**src/rtl/rpn_pkg.sv**
```systemverilog
// Shared definitions for the RPN operand stack: default sizes, ALU op codes
// and the execute sequencer state encoding.
package rpn_pkg;

    localparam int DEF_WIDTH = 8;
    localparam int DEF_DEPTH = 4;

    localparam logic [2:0] OP_ADD = 3'b000;
    localparam logic [2:0] OP_SUB = 3'b001;

    typedef enum logic [1:0] {
        ST_IDLE    = 2'b00,
        ST_ISSUE   = 2'b01,
        ST_CAPTURE = 2'b10
    } state_t;

endpackage

```
**src/rtl/rpn_stack_regfile.sv**
```systemverilog
// DEPTH x WIDTH stack storage: one write port, reads of the top and
// second-from-top entries indexed by the live entry count, and clear-all.
module rpn_stack_regfile
    import rpn_pkg::*;
#(
    parameter int WIDTH = DEF_WIDTH,
    parameter int DEPTH = DEF_DEPTH,
    parameter int AW    = $clog2(DEPTH),
    parameter int CW    = $clog2(DEPTH) + 1
) (
    input  logic             clk,
    input  logic             reset_n,
    input  logic             clear,
    input  logic             we,
    input  logic [AW-1:0]    waddr,
    input  logic [WIDTH-1:0] wdata,
    input  logic [CW-1:0]    count,
    output logic [WIDTH-1:0] rd_top,
    output logic [WIDTH-1:0] rd_next
);

    logic [WIDTH-1:0] mem_r [DEPTH];
    logic [AW-1:0]    idx_top_s;
    logic [AW-1:0]    idx_next_s;

    assign idx_top_s  = AW'(count - CW'(1));
    assign idx_next_s = AW'(count - CW'(2));

    // Storage update: reset and clear wipe every entry, otherwise one write.
    always_ff @(posedge clk) begin
        if (!reset_n || clear) begin
            for (int i = 0; i < DEPTH; i++) begin
                mem_r[i] <= '0;
            end
        end else if (we) begin
            mem_r[waddr] <= wdata;
        end
    end

    // Read ports return zero for positions below the bottom of the stack.
    always_comb begin
        rd_top  = '0;
        rd_next = '0;
        if (count > CW'(0)) begin
            rd_top = mem_r[idx_top_s];
        end else begin
            rd_top = '0;
        end
        if (count > CW'(1)) begin
            rd_next = mem_r[idx_next_s];
        end else begin
            rd_next = '0;
        end
    end

endmodule

```
**src/rtl/rpn_operand_stack.sv**
```systemverilog
// RPN operand stack with a three-state execute sequencer feeding an external
// combinational ALU and capturing its result and carry/borrow flag.
module rpn_operand_stack
    import rpn_pkg::*;
#(
    parameter int WIDTH = DEF_WIDTH,
    parameter int DEPTH = DEF_DEPTH
) (
    input  logic                       Clk,
    input  logic                       Reset_n,
    input  logic [WIDTH-1:0]           Data_in,
    input  logic                       Push,
    input  logic                       Exec,
    input  logic                       Clear,
    input  logic [2:0]                 Op_in,
    input  logic [WIDTH-1:0]           Alu_res,
    input  logic                       Flag_c,
    output logic [WIDTH-1:0]           Alu_a,
    output logic [WIDTH-1:0]           Alu_b,
    output logic [2:0]                 Sel,
    output logic [WIDTH-1:0]           Top,
    output logic [$clog2(DEPTH):0]     Count,
    output logic                       Busy,
    output logic                       Carry_flag,
    output logic                       Err_over,
    output logic                       Err_under
);

    localparam int AW = $clog2(DEPTH);
    localparam int CW = $clog2(DEPTH) + 1;

    state_t           state_r, state_nxt;
    logic [CW-1:0]    count_r, count_nxt;
    logic [WIDTH-1:0] alu_a_r, alu_a_nxt;
    logic [WIDTH-1:0] alu_b_r, alu_b_nxt;
    logic [2:0]       sel_r, sel_nxt;
    logic             carry_r, carry_nxt;
    logic             err_over_r, err_over_nxt;
    logic             err_under_r, err_under_nxt;

    logic             we_s;
    logic             clr_s;
    logic [AW-1:0]    waddr_s;
    logic [WIDTH-1:0] wdata_s;
    logic [WIDTH-1:0] rd_top_s;
    logic [WIDTH-1:0] rd_next_s;

    rpn_stack_regfile #(
        .WIDTH (WIDTH),
        .DEPTH (DEPTH),
        .AW    (AW),
        .CW    (CW)
    ) u_regfile (
        .clk     (Clk),
        .reset_n (Reset_n),
        .clear   (clr_s),
        .we      (we_s),
        .waddr   (waddr_s),
        .wdata   (wdata_s),
        .count   (count_r),
        .rd_top  (rd_top_s),
        .rd_next (rd_next_s)
    );

    // Sequencer next-state, stack write control and status updates.
    always_comb begin
        state_nxt     = state_r;
        count_nxt     = count_r;
        alu_a_nxt     = alu_a_r;
        alu_b_nxt     = alu_b_r;
        sel_nxt       = sel_r;
        carry_nxt     = carry_r;
        err_over_nxt  = err_over_r;
        err_under_nxt = err_under_r;
        we_s          = 1'b0;
        clr_s         = 1'b0;
        waddr_s       = '0;
        wdata_s       = '0;

        case (state_r)
            ST_IDLE: begin
                if (Clear) begin
                    clr_s         = 1'b1;
                    count_nxt     = '0;
                    err_over_nxt  = 1'b0;
                    err_under_nxt = 1'b0;
                end else if (Push) begin
                    if (count_r < CW'(DEPTH)) begin
                        we_s          = 1'b1;
                        waddr_s       = AW'(count_r);
                        wdata_s       = Data_in;
                        count_nxt     = count_r + CW'(1);
                        err_over_nxt  = 1'b0;
                        err_under_nxt = 1'b0;
                    end else begin
                        err_over_nxt = 1'b1;
                    end
                end else if (Exec) begin
                    if (count_r < CW'(2)) begin
                        err_under_nxt = 1'b1;
                    end else begin
                        alu_a_nxt = rd_next_s;
                        alu_b_nxt = rd_top_s;
                        sel_nxt   = Op_in;
                        state_nxt = ST_ISSUE;
                    end
                end else begin
                    state_nxt = ST_IDLE;
                end
            end
            ST_ISSUE: begin
                // Alu_a/Alu_b/Sel settle through the ALU during this cycle.
                if (Clear) begin
                    clr_s         = 1'b1;
                    count_nxt     = '0;
                    err_over_nxt  = 1'b0;
                    err_under_nxt = 1'b0;
                    state_nxt     = ST_IDLE;
                end else begin
                    state_nxt = ST_CAPTURE;
                end
            end
            ST_CAPTURE: begin
                if (Clear) begin
                    clr_s         = 1'b1;
                    count_nxt     = '0;
                    err_over_nxt  = 1'b0;
                    err_under_nxt = 1'b0;
                    state_nxt     = ST_IDLE;
                end else begin
                    // Result replaces the lower operand; the top slot is popped.
                    we_s          = 1'b1;
                    waddr_s       = AW'(count_r - CW'(2));
                    wdata_s       = Alu_res;
                    count_nxt     = count_r - CW'(1);
                    carry_nxt     = Flag_c;
                    err_over_nxt  = 1'b0;
                    err_under_nxt = 1'b0;
                    state_nxt     = ST_IDLE;
                end
            end
            default: begin
                state_nxt = ST_IDLE;
            end
        endcase
    end

    // Control and status registers with synchronous active-low reset.
    always_ff @(posedge Clk) begin
        if (!Reset_n) begin
            state_r     <= ST_IDLE;
            count_r     <= '0;
            alu_a_r     <= '0;
            alu_b_r     <= '0;
            sel_r       <= 3'b000;
            carry_r     <= 1'b0;
            err_over_r  <= 1'b0;
            err_under_r <= 1'b0;
        end else begin
            state_r     <= state_nxt;
            count_r     <= count_nxt;
            alu_a_r     <= alu_a_nxt;
            alu_b_r     <= alu_b_nxt;
            sel_r       <= sel_nxt;
            carry_r     <= carry_nxt;
            err_over_r  <= err_over_nxt;
            err_under_r <= err_under_nxt;
        end
    end

    assign Alu_a      = alu_a_r;
    assign Alu_b      = alu_b_r;
    assign Sel        = sel_r;
    assign Top        = rd_top_s;
    assign Count      = count_r;
    assign Busy       = (state_r != ST_IDLE);
    assign Carry_flag = carry_r;
    assign Err_over   = err_over_r;
    assign Err_under  = err_under_r;

endmodule
```
**config.mk**
```make
export PLATFORM = ihp-sg13g2
export DESIGN_NAME = rpn_operand_stack
export DESIGN_NICKNAME = d
export VERILOG_FILES = /design/src/rtl/rpn_pkg.sv /design/src/rtl/rpn_stack_regfile.sv /design/src/rtl/rpn_operand_stack.sv
export SDC_FILE = /design/constraint.sdc
export NUM_CORES = 1
export LEC_CHECK = 0
export ABC_AREA = 1
export BUFFER_PORTS_ARGS = -buffer_cell sg13g2_buf_2
export CAP_MARGIN = 10
export CORE_AREA = 18 18 162 94
export CTS_CLUSTER_DIAMETER = 120
export DETAILED_ROUTE_END_ITERATION = 8
export DIE_AREA = 0 0 180 112
export PLACE_DENSITY = 0.81
export SLEW_MARGIN = 20
export SYNTH_ARGS = -nofsm -noshare
export SYNTH_HDL_FRONTEND = slang
export SYNTH_SLANG_ARGS = --single-unit
```
**constraint.sdc**
```tcl
create_clock -name Clk -period 1.7 [get_ports Clk]
set_input_delay 0.425 -clock Clk [delete_from_list [all_inputs] [get_ports Clk]]
set_output_delay 0.425 -clock Clk [all_outputs]
set_load 0.03 [all_outputs]
```
# Word-level counts from Yosys, hierarchy flattened
# Memories as Yosys holds them, arrays and structs flattened. A register that Yosys moved wholly into a read port is not among the register bits.
# Index checks and enable logic that the tools add are counted.
totals:
  register_bits: 19
  ram_bits: 32
  word_cells: 91
  memories: 1
mem_list:
  columns: ["memory", "words", "width", "rd", "rd_clocked_by_memory_dff", "wr", "line_no", "rtl"]
  rows:
  - ["u_regfile.mem_r", 4, 8, 2, 1, 4, "rpn_stack_regfile.sv:22", "logic [WIDTH-1:0] mem_r [DEPTH];"]
op_classes:
  addsub: 3
  order_cmp: 3
  eq_ne: 11
  mux: 49
  n_bitwise: 3
  n_reduce_logical: 14
ops:
  columns: ["operator", "n"]
  rows:
  - ["$mux W8", 6]
  - ["$mux W1", 21]
  - ["$mux W2", 10]
  - ["$pmux W8 S2", 1]
  - ["$mux W3", 5]
  - ["$ne A4 B4 Y1 const B", 3]
  - ["$reduce_and A5 Y1", 2]
  - ["$ne A3 B3 Y1 const B", 3]
  - ["$pmux W3 S3", 1]
  - ["$pmux W2 S2", 2]
  - ["$reduce_or A8 Y1", 1]
  - ["$ne A2 B2 Y1 const B", 3]
  - ["$pmux W1 S3", 2]
  - ["$reduce_and A3 Y1", 2]
  - ["$reduce_and A4 Y1", 1]
  - ["$add A3 B1 Y3 const B", 1]
  - ["$gt A3 B1 Y1 const B", 1]
  - ["$lt A3 B2 Y1 const B", 1]
  - ["$lt A3 B3 Y1 const B", 1]
  - ["$not A1 Y1", 3]
  - ["$reduce_bool A3 Y1", 1]
  - ["$reduce_or A3 Y1", 1]
  - ["$sub A3 B1 Y3 const B", 1]
  - ["$eq A2 B1 Y1 const B", 1]
  - ["other kinds (8)", 9]

# Depth between registers and ports, before layout
# Gate-level depths: netlist of run 1.
depth:
  depth_word: 10
  mapped_depth: 11
  ltp_nobuf: 10

# Cells and area by module
# Synthesis of run 1 repeated with hierarchy kept, for this count alone.
hier_totals:
  hier_cells: 446
  area_unflattened_um2: 6121.5
by_module_without_submodules:
  columns: ["module", "n_inst", "cells_each", "area_each_um2", "seq_area_each_um2"]
  rows:
  - ["rpn_stack_regfile", 1, 259, 3461.6, 1567.6]
  - ["rpn_operand_stack", 1, 187, 2659.9, 1322.7]

# Worst setup path after synthesis of run 1
# No wires, ideal clock.
synth_timing:
  kind: "reg-to-output"
  startpoint: "register count_r[0], in the netlist Count[0]"
  endpoint: "output Top[2]"
  arrival_time_ps: 975
  path_slack_ps: 300
  stages_incl_launch_ff: 7
  path_buffers: 1
  cell_sequence: "dfrbpq_1 buf_1 nand2_2 inv_1 a22oi_1 a21o_1 inv_1"
synth_via:
  elab_chain_len: 3
synth_lines:
  columns: ["item", "line_no", "rtl"]
  rows:
  - ["start: declaration", "rpn_operand_stack.sv:33", "logic [CW-1:0] count_r, count_nxt;"]
  - ["start signal: assignment", "rpn_operand_stack.sv:161", "count_r <= count_nxt;"]
  - ["$sub A3 B1 Y3", null, null]
  - ["$mem_v2 Z4 W8", null, null]
  - ["$mux W8 *", "rpn_stack_regfile.sv:44", "if (count > CW'(0)) begin"]
  - ["end: declaration", "rpn_operand_stack.sv:21", "output logic [WIDTH-1:0] Top,"]
# Mark *: on every way between the ends. The rest lies on a longest branch, timed or not.

# Worst setup path after layout of run 1
layout_timing:
  startpoint: "register count_r[1], in the netlist Count[1]"
  endpoint: "output Top[1]"
# The elaborated chain is that of the path after synthesis.

==> parameters.txt, run 1 <==
Parameter                              Value

Outcome
  Status ... complete, but fails checks
  Violations in the final reports ... fanout limit

Setup path
  Kind of start point of the critical path ... flop
  Peak per-stage delay on the critical path ... 220 ps
  Endpoint arrival time on the critical path ... 1210 ps
  Crit path cell chain ... nand2_2 -> buf_1 -> nand4_1 -> a21o_1 -> inv_1 -> buf_2
  CP Capture Type ... output pin
  Crit path kind ... flop to output pin
  Slowest-stage cell, CP ... sg13g2_dfrbpq_2
  Maximum fanout along the worst path ... 7
  Critical Path RT ... 1270 ps

Logic synthesis
  Number of synthesized register bits ... slightly below 60
  Dominant combinational cell family by area after synthesis ... simple AND/OR/NAND/NOR gates
  Mux contribution to synthesized area ... 0%
  Post-synth top area share ... 49.6%
  Number of warnings issued by yosys ... 1
  Register area share after synthesis ... 49.6%
  Fraction of the mapped netlist area in simple logic gates ... 27.3%
  Library cell occupying the most area in the post-synthesis netlist ... sg13g2_dfrbpq_1
  Parity-gate share of the synthesized area counting xor and xnor cells ... 0.249%
  Post-synthesis area per instance ... 13.9 sq um
  Synth area leaders ... sg13g2_dfrbpq_1 (50%), sg13g2_nand2_1 (12%), sg13g2_o21ai_1 (6.7%)
  Combined area of all synthesized cells ... 5820 sq um
  Compound-cell area share of the yosys netlist ... 15.6%
  Post-synthesis instance total ... 418
  Distinct cell type count of the synthesized netlist ... 23

Die
  Tapcell count ... 0
  Die Width ... 180 microns
  Die span in y ... 112 microns
  Count of standard-cell rows ... 19
  Initial standard-cell utilization of the core ... ~56%
  Number of primary I/O pins ... 59
  Die area ... 20200 sq um
  Core area ... 10300 sq um

Pwr
  Switching share of total power ... 16.9%
  Sequential group share of total power ... 46.7%
  Total internal power ... around 3.4 mW
  Power after layout ... 4.09 mW
  Total power per unit cell area ... 521 nW/um^2
  Share of total power in the clock network ... 47.5%
  Part of the total power dissipated in combinational logic ... under 10%
  Sw power ... slightly below 0.7 mW
  Worst supply voltage drop on vdd ... about 12000 uV
  Static leakage ... 205 nW

Drt
  Via count ... 3275
  Routed WL per cell ... approximately 23 microns
  Drt first pass iters ... 4
  Via-to-Cell Ratio ... between 5 and 6
  Drt first-iter violations ... 271
  Post-route DRC ... 0
  Metal3 routed wirelength ... 6.10 mm
  Total wire length ... 13.3 mm
  DR WL Metal4 ... 629 microns
  Wire length on Metal2 ... 6.53 mm
  Count of antenna-violating nets left after detailed routing ... 0

Finish
  Number of inserted diodes ... 0
  Nets ... 607
  Layout Area Growth over Synthesis ... 34.7%
  Most used cells in the layout excluding fill and tap cells ... sg13g2_nand2_1 (98), sg13g2_tiehi (59), sg13g2_dfrbpq_1 (57), sg13g2_buf_2 (57), sg13g2_inv_1 (47)
  Most common cell after layout, fill and taps aside ... sg13g2_nand2_1
  Layout fillers ... approximately 470
  Layout cell share with drive strength beyond 1 ... 17.4%
  Final standard cell utilization of the core ... 76.1%

Timing
  Unrepaired setup endpoints after global routing ... yes
  Transition time at the pin with the least slew margin ... around 430 ps
  Tmin final ... about 1600 ps
  Worst rel slew slack ... 82.7%
  Post-route clock period utilization ... 96.4%
  Pins over their fanout limit ... 1
  Final setup violating endpoints ... 0
  Final worst clock skew ... just under 7 ps
  Final max-slew violation count ... 0
  Final hold vios ... 0
  Maximum clock frequency ... 610 MHz

Job
  Count of maximum capacitance violations ... 0

CTS
  Clock-pin transition on the worst setup and hold timing paths ... roughly 30 ps
  Clock insertion delay at the later pin of the skew report ... roughly 290 ps
  CTS HTree Levels ... 4
  Maximum buffer depth of the clock tree ... 2
  CTS tree ... done
  Number of buffers inserted during clock tree synthesis ... 17
  Master cell of the clock root buffer ... sg13g2_buf_8
  # clock sinks ... 59

Placement
  Routability congestion estimate ... a little over 0.5
  Post-detail-place hpwl ... 10.2 mm
  Port Buffers ... 58

GRT
  Vias in the first global route ... 3256
  Maximum number of pins on one net before global-route repair ... 17
  Wire length of the first global-routing pass ... 20.8 mm
  Overall global routing resource usage ... just over 9%
  Initial antenna violation count ... 0
  GRT overflow ... 0

Min path
  HP Class ... flop to flop
==> synthesized netlist by cell type <==
cell type          n
sg13g2_a21oi_1    36
sg13g2_xnor2_1     1
sg13g2_nand3_1    40
sg13g2_nand2_2     3
sg13g2_nor2_1     24
sg13g2_o21ai_1    43
sg13g2_nand4_1     6
sg13g2_a21oi_2     1
sg13g2_inv_2       4
sg13g2_nand2_1   100
sg13g2_nor4_1      1
sg13g2_nand2b_1   10
sg13g2_nor2b_1     3
sg13g2_buf_1      12
sg13g2_buf_2       7
sg13g2_nor2_2      5
sg13g2_tiehi       1
sg13g2_a21o_1      8
sg13g2_a22oi_1     7
sg13g2_nor3_1      3
sg13g2_dfrbpq_1   59
sg13g2_inv_1      43
sg13g2_nor3_2      1
==> logic make-up after synthesis <==
family,count (synthesis)
compound gates,95
xor+xnor,1
simple gates,196
flops,59
buf+inv,66
other cells,1
==> power groups by stage <==
stage | clock network [mW] | logic (mW) | registers (mW)
floorplan | 0 | 0.122 | 1.93
global placement | 0 | 0.206 | 1.92
detailed placement | 0 | 0.211 | 1.92
CTS | 1.96 | 0.219 | 1.91
global route | 2.03 | 0.260 | 1.91
finish | 1.94 | 0.236 | 1.91
==> flip-flops by register name, summed over array words and instances, names as in the netlist <==
| name | flops |
|---|---|
| Err_over | 1 |
| u_regfile.mem_r | 32 |
| Carry_flag | 1 |
| Alu_a | 8 |
| Sel | 3 |
| state_r | 2 |
| Alu_b | 8 |
| Err_under | 1 |
| Count | 3 |
==> worst max-delay path, delay by kind of cell, from the launching register on <==
kind                   cells  cell delay [ps]
AO/OA/AOI/OAI              1              150
buffers and inverters      3              300
flip-flops                 1              220
AND/OR/NAND/NOR            2              240
==> metrics by stage <==
step	setup slack (ps)	TNS, ps	hold WS (ps)	cell area (sq um)	instances
2_1_floorplan	300	0	266	6240	476
3_3_place_gp	166	0	274	6930	556
3_5_place_dp	112	0	279	6930	556
4_1_cts	6.03	0	282	7750	580
5_1_grt	-23.3	-54.8	279	7840	585
6_report	60.9	0	285	7840	585
==> final timing paths <==
| kind | slack [ps] | depth (start not counted) | endpoint | start |
|---|---|---|---|---|
| worst max-delay path | 60 | 6 | Top[1] | Count[1]$_SDFFE_PN0P_ |
| worst min-delay path | 290 | 2 | Sel[2]$_SDFFE_PN0P_ | Sel[2]$_SDFFE_PN0P_ |
| worst max register to register | 170 | 9 | u_regfile.mem_r[2][5]$_SDFFCE_PN0P_ | Count[1]$_SDFFE_PN0P_ |
| worst min register to register | 290 | 2 | Sel[2]$_SDFFE_PN0P_ | Sel[2]$_SDFFE_PN0P_ |
==> timing repair <==
item / in CTS / in global routing
hold endpoints to repair: 0 / 0
pin swaps: 1 / 0
resized for setup: 7 / 13
cloned: 0 / 0
setup endpoints to repair: 8 / 8
setup buffers: 2 / 5
hold buffers: 0 / 0
==> layer usage <==
layer   vias to the layer above  global-route usage, %  share of wire [%]
Metal1                     1694                      -                  -
Metal2                     1418                   22.2                 49
Metal3                      155                   15.4                 46
Metal4                        8                      0                4.7
Metal5                        -                      0               0.41
==> layout make-up <==
type / count / area [sq um] / share of cell area [%]
flip-flops and latches: 59 / 2890 / 36.9
clock buffers: 17 / 749 / 9.55
inverters: 47 / 269 / 3.42
repair buffers: 106 / 951 / 12.1
multi-input cells: 292 / 2530 / 32.2
tie cells: 59 / 428 / 5.46
clock inverters: 5 / 27.2 / 0.347
(Power assumes the default switching activity.)
==> inputs of run 2 (changes only) <==
- CORE_AREA: 18 18 162 94 -> 18 18 190 108
- DIE_AREA: 0 0 180 112 -> 0 0 208 126
- PLACE_DENSITY: 0.81 -> default
==> run 2 against run 1 <==
  * The run still ends with fanout limit unresolved
  * Worst setup slack better by 30 ps
  * First-iteration DRC count down 33%
  * Die area up 30%
  * Wire length is 3.1% higher
  * Sequential power about the same
  * Total power grew 0.31%
  * Design area up 1.2%
  * Count of clock-buffer cells in the layout unchanged
  * Sequential share of layout area decreased by 0.40 points
  * Worst hold slack better by 3.3 ps
  * Core utilization fell by 23 points
==> parameters.txt, run 2 (synthesis results as in run 1) <==
Parameter                              Value

Drt
  Post-route DRC ... 0
  Via count ... around 3100
  Count of antenna-violating nets left after detailed routing ... 0
  Via-to-Cell Ratio ... 5.31
  Drt first pass iters ... 4
  Drt first-iter violations ... 181
  Total wire length ... 13.7 mm
  Routed WL per cell ... 23.2 microns

CTS
  Clock-pin transition on the worst setup and hold timing paths ... roughly 30 ps
  CTS HTree Levels ... 4
  Number of buffers inserted during clock tree synthesis ... 17
  Master cell of the clock root buffer ... sg13g2_buf_8
  CTS tree ... done
  # clock sinks ... just under 60
  Maximum buffer depth of the clock tree ... 2
  Clock insertion delay at the later pin of the skew report ... 290 ps

Finish
  Most common cell after layout, fill and taps aside ... sg13g2_nand2_1
  Layout cell share with drive strength beyond 1 ... between 10% and 20%
  Nets ... roughly 610
  Most used cells in the layout excluding fill and tap cells ... sg13g2_nand2_1 (98), sg13g2_tiehi (59), sg13g2_buf_2 (57)
  Number of inserted diodes ... 0
  Max FFs per register ... 32
  Final non-filler cell total ... 590
  Layout Area Growth over Synthesis ... 36.3%
  Register with the most flip-flops ... u_regfile.mem_r

Die
  Die area ... 26200 sq um
  Die span in y ... 126 microns
  Core area ... 14900 sq um
  Die Width ... 208 microns
  Tapcell count ... 0
  Initial standard-cell utilization of the core ... about two fifths
  Count of standard-cell rows ... 23
  Number of primary I/O pins ... 59

Placement
  Post-detail-place hpwl ... 11.0 mm
  Routability congestion estimate ... 0.511
  Placed cell count ... 559
  Port Buffers ... 58

Setup path
  Critical path origin ... Count[1]$_SDFFE_PN0P_
  Endpoint arrival time on the critical path ... between 1000 and 1500 ps
  Capture point of the worst reg-to-reg path ... Alu_a[3]$_SDFFE_PN0P_
  Peak per-stage delay on the critical path ... 240 ps
  Reg-to-reg slack, setup ... 310 ps
  Critical register-to-register path startpoint ... Count[1]$_SDFFE_PN0P_
  End point of the critical path ... Top[2]
  R2R depth ... 8
  Crit path kind ... flop to output pin
  Crit path cell chain ... nor2_2 -> buf_2 -> buf_1 -> a22oi_1 -> a21o_1 -> inv_1 -> buf_4
  CP Capture Type ... output pin
  Slowest-stage cell, CP ... sg13g2_dfrbpq_2
  Critical Path RT ... 1270 ps
  Kind of start point of the critical path ... flop
  Maximum fanout along the worst path ... 7

Pwr
  Worst supply voltage drop on vdd ... 7940 uV
  Static leakage ... roughly 480 nW
  Total power per unit cell area ... between 500 and 600 nW/um^2

Timing
  Post-route clock period utilization ... 94.6%
  Final hold vios ... 0
  Worst rel slew slack ... 87.2%
  Tmin final ... ~1600 ps
  Final setup violating endpoints ... 0
  Final max-slew violation count ... 0
  Maximum clock frequency ... 622 MHz
  Transition time at the pin with the least slew margin ... 320 ps
  Unrepaired setup endpoints after global routing ... yes
  Pins over their fanout limit ... 1
  Final total negative setup slack ... 0 ps
  Final worst clock skew ... 4.86 ps

GRT
  Vias in the first global route ... 3357
  Wire length of the first global-routing pass ... 22.0 mm
  Maximum number of pins on one net before global-route repair ... 17
  Initial antenna violation count ... 0
  Overall global routing resource usage ... 7.52%
  GRT overflow ... 0

Job
  Count of maximum capacitance violations ... 0

Min path
  HP Class ... flop to flop

Outcome
  Violations in the final reports ... fanout limit
  Status ... complete, but fails checks
==> run 2: how the worst min path moves through the flow <==
stage                                                from  depth (start not counted)                              end  slack, ps
after floorplan           u_regfile.mem_r[3][0]$_DFFE_PP_                          2  u_regfile.mem_r[3][0]$_DFFE_PP_        270
after global placement                Sel[1]$_SDFFE_PN0P_                          2              Sel[1]$_SDFFE_PN0P_        270
after detailed placement              Sel[2]$_SDFFE_PN0P_                          2              Sel[2]$_SDFFE_PN0P_        280
after CTS                                          Flag_c                          3          Carry_flag$_SDFFE_PN0P_        280
after global routing                               Flag_c                          3          Carry_flag$_SDFFE_PN0P_        290
final                                 Sel[2]$_SDFFE_PN0P_                          2              Sel[2]$_SDFFE_PN0P_        290
==> run 2: report_power, final <==
part           total (mW)  internal, mW  switching (mW)
combinational       0.246        0.0891           0.157
clock                1.94          1.41           0.528
sequential           1.91          1.90         0.00920
total                4.10          3.40           0.695
==> run 2: critical path, delay by kind of cell, from the launching register on <==
family,cells,cell delay [ps]
AO/OA/AOI/OAI,2,200
buffers and inverters,4,340
flip-flops,1,240
AND/OR/NAND/NOR,1,110
==> run 2: per-layer routing <==
layer / part of all wire [%] / routed length (microns) / GRT usage, %
Metal2: 48 / 6640 / 16.5
Metal3: 51 / 6940 / 13.8
Metal4: 0.96 / 132 / 0.0514
Metal5: 0 / 0 / 0
==> run 2: repair_timing <==
action / 4_1_cts / 5_1_grt
pin swaps: 0 / 9
endpoints found under the setup margin: 8 / 8
setup buffers: 1 / 8
hold buffers: 0 / 0
endpoints found under the hold margin: 0 / 0
resized for setup: 7 / 22
==> run 2: cell type report <==
cell class              count  area, sq um
clock buffers              17          749
clock inverters             5         27.2
fillers                   862         6960
inverters                  47          272
multi-input cells         292         2530
flip-flops and latches     59         2900
tie cells                  59          428
repair buffers            111         1040
==> run 2: stage by stage <==
stage | utilization, % | total power [mW] | instance area [sq um] | hold WS (ps) | setup WS (ps)
after floorplan | - | 2.05 | 6240 | 266 | 300
after global routing | 53.3 | 4.23 | 7930 | 293 | -10.3
final | 53.3 | 4.10 | 7930 | 288 | 91.1
after CTS | 52.1 | 4.10 | 7760 | 283 | 0.260
after global placement | 46.7 | 2.14 | 6960 | 274 | 90.6
after detailed placement | 46.7 | 2.15 | 6960 | 279 | 96.9
==> inputs of run 3 (changes only) <==
- REMOVE_ABC_BUFFERS: default -> 1
==> run 3 against run 2 <==
  * The flow still finishes with violations (fanout limit)
  * Via count shrank 0.35%
  * Final cell count shrank 1.4%
  * Worst setup slack lost 26 ps
  * Critical path type unchanged
  * Combinational power shrank 4%
  * Total power is essentially flat
  * Die area is the same
  * Worst hold slack lost 6.2 ps
  * Count of clock-buffer cells in the layout is the same
  * Sequential share of layout area grew 0.51 points
==> parameters.txt, run 3 (synthesis results as in run 1) <==
Parameter                              Value

Die
  Die span in y ... 126 microns
  Count of standard-cell rows ... 23
  Number of primary I/O pins ... 59
  Tapcell count ... 0
  Core area ... 14900 sq um
  Initial standard-cell utilization of the core ... 39.1%
  Die Width ... 208 microns
  Die area ... approximately 26000 sq um

Setup path
  Endpoint arrival time on the critical path ... ~1200 ps
  Crit path kind ... flop to output pin
  CP Capture Type ... output pin
  Maximum fanout along the worst path ... 8
  Kind of start point of the critical path ... flop
  Critical Path RT ... 1270 ps

GRT
  Wire length of the first global-routing pass ... 21.5 mm
  Maximum number of pins on one net before global-route repair ... 17
  Overall global routing resource usage ... 7.45%
  Most utilized layer in the global route result ... Metal2
  GRT overflow ... 0
  Initial antenna violation count ... 0
  Vias in the first global route ... 3240
  Metal3 capacity usage during global routing ... 13.6%
  Metal4 usage ... 0%
  Metal2 usage ... around 16%

CTS
  CTS HTree Levels ... 4
  Maximum buffer depth of the clock tree ... 2
  Master cell of the clock root buffer ... sg13g2_buf_8
  Number of buffers inserted during clock tree synthesis ... 17
  Hold buffers post-CTS ... 0
  # clock sinks ... 59
  Clock-pin transition on the worst setup and hold timing paths ... 30 ps
  Clock insertion delay at the later pin of the skew report ... 300 ps
  CTS tree ... done

Timing
  Maximum clock frequency ... 612 MHz
  Final worst clock skew ... 8.19 ps
  Tmin final ... 1640 ps
  Final setup violating endpoints ... 0
  Pins over their fanout limit ... 1
  Transition time at the pin with the least slew margin ... ~310 ps
  Post-route clock period utilization ... 96.2%
  Final total negative setup slack ... 0 ps
  Unrepaired setup endpoints after global routing ... yes
  Final max-slew violation count ... 0
  Worst rel slew slack ... 87.6%
  Post-route setup slack ... roughly 65 ps
  Final hold vios ... 0

Finish
  Nets ... about 600
  Layout Area Growth over Synthesis ... 34.3%
  Most used cells in the layout excluding fill and tap cells ... sg13g2_nand2_1 (99), sg13g2_buf_2 (62), sg13g2_tiehi (59)
  Layout cell share with drive strength beyond 1 ... a little under a fifth
  Most common cell after layout, fill and taps aside ... sg13g2_nand2_1
  Number of inserted diodes ... 0
  Register with the most flip-flops ... u_regfile.mem_r
  Final standard cell utilization of the core ... 52.5%
  Final non-filler cell total ... slightly below 600
  Max FFs per register ... 32

Outcome
  Status ... complete, but fails checks
  Violations in the final reports ... fanout limit

Placement
  Pre-CTS worst setup slack ... just under 80 ps
  Post-detail-place hpwl ... 11.3 mm
  Routability congestion estimate ... 0.491
  Placed cell count ... ~560
  Port Buffers ... 58

Min path
  HP Class ... flop to flop

Drt
  Drt first-iter violations ... 169
  Via count ... 3122
  Routed WL per cell ... 23.9 microns
  Count of antenna-violating nets left after detailed routing ... 0
  Post-route DRC ... 0
  Drt first pass iters ... 4
  Via-to-Cell Ratio ... 5.36
  Total wire length ... 13.9 mm

Job
  Count of maximum capacitance violations ... 0

Pwr
  Worst supply voltage drop on vdd ... 5680 uV
  Total power per unit cell area ... around 520 nW/um^2
  Static leakage ... 483 nW
-- run 3: changes by cell type in the layout (fill, tap and decap cells not counted) --
cell	before	now
sg13g2_buf_1	44	34
sg13g2_buf_2	57	62
sg13g2_buf_8	7	4
sg13g2_dfrbpq_1	56	57
sg13g2_dfrbpq_2	3	2
sg13g2_inv_1	43	47
sg13g2_inv_2	9	5
sg13g2_nand2_1	98	99
sg13g2_nand2_2	5	4
sg13g2_nor2_1	22	23
sg13g2_nor2_2	7	6
-- run 3: critical path: stages (launching register included) --
cell and delay (ps):
sg13g2_dfrbpq_2 230, sg13g2_nor2_1 130, sg13g2_buf_4 170, sg13g2_a22oi_1 80
sg13g2_a21o_1 150, sg13g2_inv_1 40, sg13g2_buf_2 110
-- run 3: metal layers --
layer / wire length [microns] / part of all wire, %
Metal2: 6630 / 48
Metal3: 6920 / 50
Metal4: 301 / 2.2
Metal5: 63 / 0.45
-- run 3: worst paths after layout --
path,end,start,slack (ps),depth (start not counted)
worst max-delay path,Top[6],Count[0]$_SDFFE_PN0P_,60,6
worst min-delay path,Err_under$_SDFFE_PN0P_,Err_under$_SDFFE_PN0P_,280,2
worst max register to register,u_regfile.mem_r[3][6]$_DFFE_PP_,state_r[1]$_SDFFE_PN0P_,310,8
worst min register to register,Err_under$_SDFFE_PN0P_,Err_under$_SDFFE_PN0P_,280,2
-- run 3: what timing repair did --
| action | in CTS | in global routing |
|---|---|---|
| pin swaps | 0 | 1 |
| gates resized for setup | 10 | 9 |
| endpoints found under the setup margin | 8 | 8 |
| setup buffers | 0 | 1 |
-- run 3: through the flow --
stage	power [mW]	hold slack (ps)	area, sq um
CTS	4.12	286	7770
detailed placement	2.14	277	6950
global route	4.22	293	7820
global placement	2.14	275	6950
floorplan	2.04	266	6090
finish	4.10	282	7820
-- run 3: power by group --
group	switching (mW)	total, mW	internal (mW)
clock network	0.540	1.95	1.41
logic	0.155	0.236	0.0803
registers	0.00804	1.91	1.90
total	0.703	4.10	3.39
-- run 3: cell type report --
class / count / area (sq um)
multi-input combinational: 292 / 2520
clock inverter: 5 / 27.2
inverter: 47 / 265
timing repair buffer: 103 / 938
fill: 884 / 7080
clock buffer: 17 / 749
tie: 59 / 428
sequential: 59 / 2890
